===== config.mk =====
export PLATFORM = asap7
export DESIGN_NAME = bin_to_bcd
export DESIGN_NICKNAME = d
export VERILOG_FILES = /design/src/rtl/bin_to_bcd.sv
export SDC_FILE = /design/constraint.sdc
export NUM_CORES = 1
export LEC_CHECK = 0
export BUFFER_PORTS_ARGS = -buffer_cell BUFx2_ASAP7_75t_R
export CORE_ASPECT_RATIO = 0.5
export CORE_UTILIZATION = 53
export CORNER = TC
export CTS_CLUSTER_SIZE = 20
export DETAILED_ROUTE_END_ITERATION = 8
export PLACE_DENSITY = 0.85
export SLEW_MARGIN = 10
export SYNTH_ARGS = -nofsm -noshare
export SYNTH_HDL_FRONTEND = slang
export SYNTH_SLANG_ARGS = --single-unit

===== constraint.sdc =====
# times in ps, capacitances in fF
create_clock -name clk -period 265 [get_ports clk]
set_clock_uncertainty 10 [all_clocks]
set_input_delay 39.75 -clock clk [delete_from_list [all_inputs] [get_ports clk]]
set_output_delay 39.75 -clock clk [all_outputs]
set_load 1 [all_outputs]

===== src/rtl/bin_to_bcd.sv =====
// bin_to_bcd: iterative double-dabble binary-to-BCD converter.
// Produces eight nibble-per-digit BCD digits for the seven-segment path.
// Conversions above 99_999_999 saturate to all nines and raise ovf.
// With BLANK=1, leading zero digits (except digit 0) read as 4'hF.
//
// state   | meaning
// --------+-----------------------------------------------------------
// S_IDLE  | waiting for start; outputs hold the last result
// S_SHIFT | one add-3/shift iteration per cycle, W iterations total
// S_FIX   | saturate or blank the accumulator, publish result, pulse done
module bin_to_bcd #(
    parameter int W     = 27,
    parameter bit BLANK = 1'b1
) (
    input  logic         clk,
    input  logic         rst_n,
    input  logic         start,
    input  logic [W-1:0] bin,
    output logic         busy,
    output logic         done,
    output logic [31:0]  bcd,
    output logic         ovf
);

    localparam int          CW      = $clog2(W + 1);
    localparam logic [31:0] RST_BCD = BLANK ? 32'hFFFF_FFF0 : 32'h0000_0000;
    localparam logic [31:0] MAX_DEC = 32'd99_999_999;
    localparam logic [31:0] SAT_BCD = 32'h9999_9999;

    typedef enum logic [1:0] {
        S_IDLE  = 2'd0,
        S_SHIFT = 2'd1,
        S_FIX   = 2'd2
    } state_t;

    state_t          r_state;
    logic [W-1:0]    r_shreg;
    logic [31:0]     r_acc;
    logic [CW-1:0]   r_cnt;
    logic            r_sat;

    logic [31:0]     w_adj;
    logic [31:0]     w_blank;
    logic            w_sat_in;

    // Saturation is decided from the captured value, so iteration timing never changes.
    assign w_sat_in = ({{(32-W){1'b0}}, bin} > MAX_DEC);

    // Add 3 to every digit that would reach 10 or more after the next doubling.
    always_comb begin
        w_adj = r_acc;
        for (int i = 0; i < 8; i++) begin
            if (r_acc[4*i +: 4] >= 4'd5) begin
                w_adj[4*i +: 4] = r_acc[4*i +: 4] + 4'd3;
            end
        end
    end

    // Replace leading zero digits 7..1 with 4'hF; digit 0 always stays visible.
    always_comb begin
        logic lead;
        w_blank = r_acc;
        lead    = 1'b1;
        if (BLANK) begin
            for (int i = 7; i >= 1; i--) begin
                if (lead && (r_acc[4*i +: 4] == 4'd0)) begin
                    w_blank[4*i +: 4] = 4'hF;
                end else begin
                    lead = 1'b0;
                end
            end
        end
    end

    // Controller and datapath: capture, iterate W times, then publish the result.
    always_ff @(posedge clk or negedge rst_n) begin
        if (!rst_n) begin
            r_state <= S_IDLE;
            r_shreg <= '0;
            r_acc   <= '0;
            r_cnt   <= '0;
            r_sat   <= 1'b0;
            busy    <= 1'b0;
            done    <= 1'b0;
            bcd     <= RST_BCD;
            ovf     <= 1'b0;
        end else begin
            done <= 1'b0;
            case (r_state)
                S_IDLE: begin
                    if (start) begin
                        r_shreg <= bin;
                        r_acc   <= '0;
                        r_cnt   <= CW'(W);
                        r_sat   <= w_sat_in;
                        busy    <= 1'b1;
                        r_state <= S_SHIFT;
                    end
                end
                S_SHIFT: begin
                    r_acc   <= (w_adj << 1) | {31'd0, r_shreg[W-1]};
                    r_shreg <= r_shreg << 1;
                    r_cnt   <= r_cnt - CW'(1);
                    if (r_cnt == CW'(1)) begin
                        r_state <= S_FIX;
                    end
                end
                S_FIX: begin
                    bcd     <= r_sat ? SAT_BCD : w_blank;
                    ovf     <= r_sat;
                    done    <= 1'b1;
                    busy    <= 1'b0;
                    r_state <= S_IDLE;
                end
                default: begin
                    r_state <= S_IDLE;
                    busy    <= 1'b0;
                end
            endcase
        end
    end

endmodule


==> flow_metrics.tcl, run 1 <==
set metrics [dict create \
    critPathCaptureType "flop" \
    cp_cell_sequence "BUFx6f, OAI21x1, BUFx3, AOI22x1" \
    ys_ff_latch 102 \
    synth.top_cell.area_share 0.478 \
    core_area_sq_um 151 \
    clkLatencyLatePin_ps 67 \
    finalSetupViolCount 0 \
    path_clk_slew_ps 27 \
    critPathMaxFanout 31 \
    p_per_area_mw_per_mm2 21200 \
    drv_cap 0 \
    placedCellCount 800 \
    routed_wl_um 1600 \
    path_class "reg -> reg" \
    synthMostInstantiatedCell "DFFASRHQNx1" \
    vias 5987 \
    avgRoutedWirePerCell_um 1.95 \
    m3_length_um 751 \
    syn_inst 569 \
    max_freq_mhz 3910 \
    tns_ps 0 \
    report.final.slew_viol_count 0 \
    fillers 774 \
    layout-drive-gt1-share 0.252 \
    dieWidth_um 19.5 \
    yosys.cell_types.count 37 \
    dr.pass1.iters 4 \
    period_share 0.965 \
    synth.yosys.seq_area_share 0.478 \
    yosys_warnings 1 \
    syn-cell-area_sq_um 80.9 \
    total_power_mw 2.01 \
    p_sw_frac 0.388 \
    cpPeakStageDelay_ps 70 \
    seq_power_share 0.374 \
    num-nets-final 783 \
    netlist_top_cells_area "DFFASRHQNx1 48%, AO21x1 8.5%, AOI22x1 5.9%" \
    wl_m2_um 581 \
    cp_data_required_time_ps 302 \
    antennaDiodeCount 0 \
    min_path_type "in -> reg" \
    cp_slowest_cell "DFFASRHQNx1" \
    grt_pass1_vias 5443 \
    detail-route-antenna-nets 0 \
    gp_congestion 0.583 \
    cellLeakagePower_nw 68.6 \
    die-area_sq_um 209 \
    holdWs_ps 8.17 \
    drtIter0Drc 199 \
    post-cts-setup-buffers 0 \
    synth_async_sr_flop_share 1.00 \
    status "finished clean" \
    drc 0 \
    p_sw_uw 781 \
    h-tree-depth 3 \
    p_int_mw 1.23 \
    finalCriticalPeriod_ps 256 \
    clk_path_buf_depth 2 \
    p_comb_frac 0.503 \
    grt_pass1_wl_um 2620 \
    post-dp-hpwl_um 1150 \
    yosys.area.top_type "DFFASRHQNx1" \
    cts_tree "done" \
    synthToLayoutAreaGrowth_pct 17.2 \
    grt_usage 0.0963 \
    grt_max_degree 52 \
    avgSynthCellArea_sq_um 0.142 \
    die_height_um 10.7 \
    initial_core_util 0.537 \
    synth_commonest_cells "102 x DFFASRHQNx1, 101 x INVx1, 79 x AO21x1" \
    hold_viol_final 0 \
    crit_arrival_ps 293 \
    m4_length_um 239 \
    utilization 0.629 \
    final-instance-count-excl-fill 821 \
    clockPowerShare 0.123 \
    portBuffers 64 \
    ctsRootBufferMaster "BUFx4" \
    io_pins 65 \
    ir_drop_mv 5.39 \
    cts_sinks 102 \
    maxSlewHeadroom 0.708 \
    highest_layer "M5" \
    rows 32 \
    rsz0062_at_grt "no" \
    numCtsBuffers 9 \
    startpoint_type "flop" \
    grt_overflow 0 \
    tightest_slew_ps 93.3 \
    synthFlopType "DFFASRHQNx1" \
    routed_via_density 7.29 \
]
-- routing by layer --
metal  global-route usage  vias to the layer above
M4                 0.0337                       37
M5                 0.0169                        0
M2                  0.233                     3271
M6                      0                        0
M3                  0.187                      446
M1                      -                     2233
M7                      0                        -
-- state kept, by name (all words and copies together) (netlist names) --
signal   cells
bcd         32
busy         1
done         1
ovf          1
r_acc       32
r_cnt        5
r_sat        1
r_shreg     27
r_state      2
-- path summary, 6_finish.rpt --
check | startpoint | to | slack (ps) | cells past startpoint
worst min register to register | r_shreg[21] | r_shreg[21] | 45 | 1
min in group asynchronous | rst_n | bcd[11] | 10 | 4
worst max-delay path | r_state[1] | r_shreg[5] | 9 | 4
worst min-delay path | bin[14] | r_sat | 8 | 3
max in group asynchronous | rst_n | bcd[12] | 133 | 5
worst max register to register | r_state[1] | r_shreg[5] | 9 | 4
-- logic make-up (layout without fill, tap and decap cells) --
kind of cell	count (synthesis)	in the layout	synth area share
other	1	102	0.000540
flip-flops	102	102	0.478
XOR/XNOR	8	8	0.0159
buffers and inverters	151	238	0.106
AND/OR/NAND/NOR	112	112	0.130
AO/OA/AOI/OAI	195	195	0.270
-- cell type report --
class                           instances  area, sq um  share of cell area
Inverter                              103         4.56              0.0481
Clock inverter                          4        0.379             0.00400
Clock buffer                           11         1.27              0.0134
Tie cell                              102         4.46              0.0470
Sequential cell                       102         38.7               0.408
Tap cell                               64         1.87              0.0197
Multi-Input combinational cell        315         33.7               0.355
Timing Repair Buffer                  120         9.96               0.105
-- worst max-delay path, delay by kind of cell, from the launching register on --
family	cells	cell delay, ps
buffers and inverters	2	88
DFF	1	70
AOI/OAI and AO/OA	2	55
-- what timing repair did --
action,4_1_cts,5_1_grt
endpoints found under the hold margin,26,0
hold buffers,6,0
resized for setup,0,2
setup endpoints to repair,0,28
-- power groups by stage --
stage | registers, mW | logic (mW) | clock network [mW]
2_1_floorplan | 0.774 | 0.802 | 0
3_3_place_gp | 0.762 | 0.984 | 0
3_5_place_dp | 0.765 | 1.00 | 0
4_1_cts | 0.752 | 1.01 | 0.249
5_1_grt | 0.762 | 1.06 | 0.261
6_report | 0.754 | 1.01 | 0.248
-- cell usage in the layout (no fill, tap or decap), types with 18 or more instances in the layout --
master,count
AND4x1,18
AO21x1,79
AND3x1,49
NAND2x1,18
INVx1,99
TIEHIx1,102
BUFx3,44
AOI22x1,33
DFFASRHQNx1,102
BUFx2,69
-- through the flow --
| stage | setup WS (ps) | cell area [sq um] |
|---|---|---|
| floorplan | 4.29 | 85.4 |
| global placement | 5.02 | 92.7 |
| detailed placement | 3.79 | 92.7 |
| CTS | 1.49 | 94.8 |
| global route | 5.48 | 94.8 |
| finish | 9.33 | 94.8 |
Note: power is estimated with default switching activity, not from simulation.
==> inputs of run 2 (changes only) <==
--- a/config.mk
+++ b/config.mk
@@ -11,7 +11,8 @@
 export CORNER = TC
 export CTS_CLUSTER_SIZE = 20
 export DETAILED_ROUTE_END_ITERATION = 8
-export PLACE_DENSITY = 0.85
+export HOLD_SLACK_MARGIN = 15.0
+export PLACE_DENSITY = 0.83
 export SLEW_MARGIN = 10
 export SYNTH_ARGS = -nofsm -noshare
 export SYNTH_HDL_FRONTEND = slang
==> constraint.sdc (replaced) <==
# times in ps, capacitances in fF
create_clock -name clk -period 290 [get_ports clk]
set_clock_uncertainty 10 [all_clocks]
set_input_delay 43.5 -clock clk [delete_from_list [all_inputs] [get_ports clk]]
set_output_delay 43.5 -clock clk [all_outputs]
set_load 1 [all_outputs]
==> run 2 against run 1 <==
Clock-buffer cell count did not move. Worst setup slack better by 12 ps. Highest routed layer unchanged. Global-route usage grew 0.095 points. Critical path depth increased by 1. Register-to-register slack improved by 12 ps. Wire length grew 1.4%. Core utilization down 0.087 points.
==> flow_metrics.tcl, run 2 (same netlist as run 1, synthesis figures left out) <==
set metrics [dict create \
    status "finished clean" \
    clkLatencyLatePin_ps 69 \
    p_per_area_mw_per_mm2 19500 \
    m3_length_um 777 \
    largestRegisters "bcd: 32 flops, r_acc: 32 flops, r_shreg: 27 flops" \
    numCtsBuffers 9 \
    grt_usage 0.0972 \
    use_m3 0.189 \
    period_share 0.927 \
    ctsRootBufferMaster "BUFx4" \
    drc 0 \
    final-instance-count-excl-fill 816 \
    initial_core_util 0.537 \
    hold_path_end "r_shreg[6]" \
    crit_arrival_ps 309 \
    drv_cap 0 \
    finalCriticalPeriod_ps 269 \
    routed_via_density 7.46 \
    detail-route-antenna-nets 0 \
    m4_usage 0.0309 \
    use_m2 0.240 \
    fillers 809 \
    cellLeakagePower_nw 67.4 \
    regToRegStartpoint "r_state[1]" \
    reg2reg_slack_ps 21 \
    reg2reg_to "r_sat" \
    drtIter0Drc 238 \
    tns_ps 0 \
    total_power_mw 1.85 \
    cts_sinks 102 \
    hold_depth 5 \
    grt_pass1_vias 5374 \
    grt_max_degree 53 \
    critPathMaxFanout 25 \
    grt_overflow 0 \
    rows 32 \
    critPathCaptureType "flop" \
    ir_drop_mv 5.48 \
    num-nets-final 777 \
    dr.pass1.iters 5 \
    max_freq_mhz 3720 \
    wl_m2_um 578 \
    h-tree-depth 3 \
    startpoint_type "flop" \
    die-area_sq_um 209 \
    synthToLayoutAreaGrowth_pct 17.0 \
    die_height_um 10.7 \
    cts_tree "done" \
    min_path_type "in -> reg" \
    finalSetupViolCount 0 \
    placedCellCount 790 \
    post-dp-hpwl_um 1170 \
    rsz0062_at_grt "no" \
    cp_data_required_time_ps 330 \
    routed_wl_um 1630 \
    layout_common_cells "102 x DFFASRHQNx1, 102 x TIEHIx1, 101 x INVx1" \
    clk_path_buf_depth 2 \
    dieWidth_um 19.5 \
    path_class "reg -> reg" \
    layout-drive-gt1-share 0.245 \
    post-cts-setup-buffers 0 \
    rr_worst_depth 5 \
    core_area_sq_um 151 \
    grt_pass1_wl_um 2630 \
    min_from "bin[6]" \
    maxSlewHeadroom 0.655 \
    gp_congestion 0.572 \
    report.final.slew_viol_count 0 \
    cts_resized 0 \
    hold_viol_final 0 \
    portBuffers 64 \
    antennaDiodeCount 0 \
    vias 6086 \
    m4_length_um 239 \
    top_usage_layer "M2" \
    avgRoutedWirePerCell_um 1.99 \
    path_clk_slew_ps 32 \
    tightest_slew_ps 110 \
    io_pins 65 \
]
[run 2: worst max-delay path: stages, from the launching register on]
cell,delay [ps]
DFFASRHQNx1,69
BUFx3,46
AND3x1,34
INVx1,31
OA31x2,39
BUFx2,17
[run 2: layout make-up]
class	instances	area [sq um]	area share
Sequential cell	102	38.7	0.408
Multi-Input combinational cell	315	33.7	0.356
Timing Repair Buffer	114	9.20	0.0972
Inverter	103	4.53	0.0479
Tie cell	102	4.46	0.0471
Tap cell	64	1.87	0.0197
Clock buffer	11	1.30	0.0137
Clock inverter	5	1.01	0.0106
[run 2: per-stage QoR]
step	utilization	setup slack, ps	cell area [sq um]	hold WS (ps)
floorplan	-	29.3	85.4	6.83
global placement	0.608	38.9	91.7	40.3
detailed placement	0.608	36.5	91.7	40.4
CTS	0.628	26.0	94.7	16.6
global route	0.628	15.7	94.7	15.0
finish	0.628	21.3	94.7	17.2
[run 2: how the worst max path moves through the flow]
stage                           from         end  depth (start not counted)
after CTS                 r_state[1]       r_sat                          5
after detailed placement  r_state[0]     bcd[29]                          6
after floorplan            r_acc[28]      bcd[4]                          5
after global routing      r_state[1]       r_sat                          5
final                     r_state[1]       r_sat                          5
after global placement    r_state[1]  r_shreg[8]                          4
[run 2: per-layer routing]
metal / share of wire / vias up
M1: - / 2222
M2: 0.36 / 3300
M3: 0.48 / 525
M4: 0.15 / 39
M5: 0.018 / 0
M6: 0 / 0
M7: 0 / -
[run 2: report_power, final]
group          leakage (nW)  total (mW)  switching, mW  internal, mW
clock network          2.37       0.250          0.155        0.0954
logic                  47.3       0.895          0.452         0.443
registers              17.7       0.703          0.123         0.580
[run 2: what timing repair did]
item / in CTS / in global routing
hold buffers: 10 / 0
setup endpoints to repair: 0 / 0
hold endpoints to repair: 55 / 0
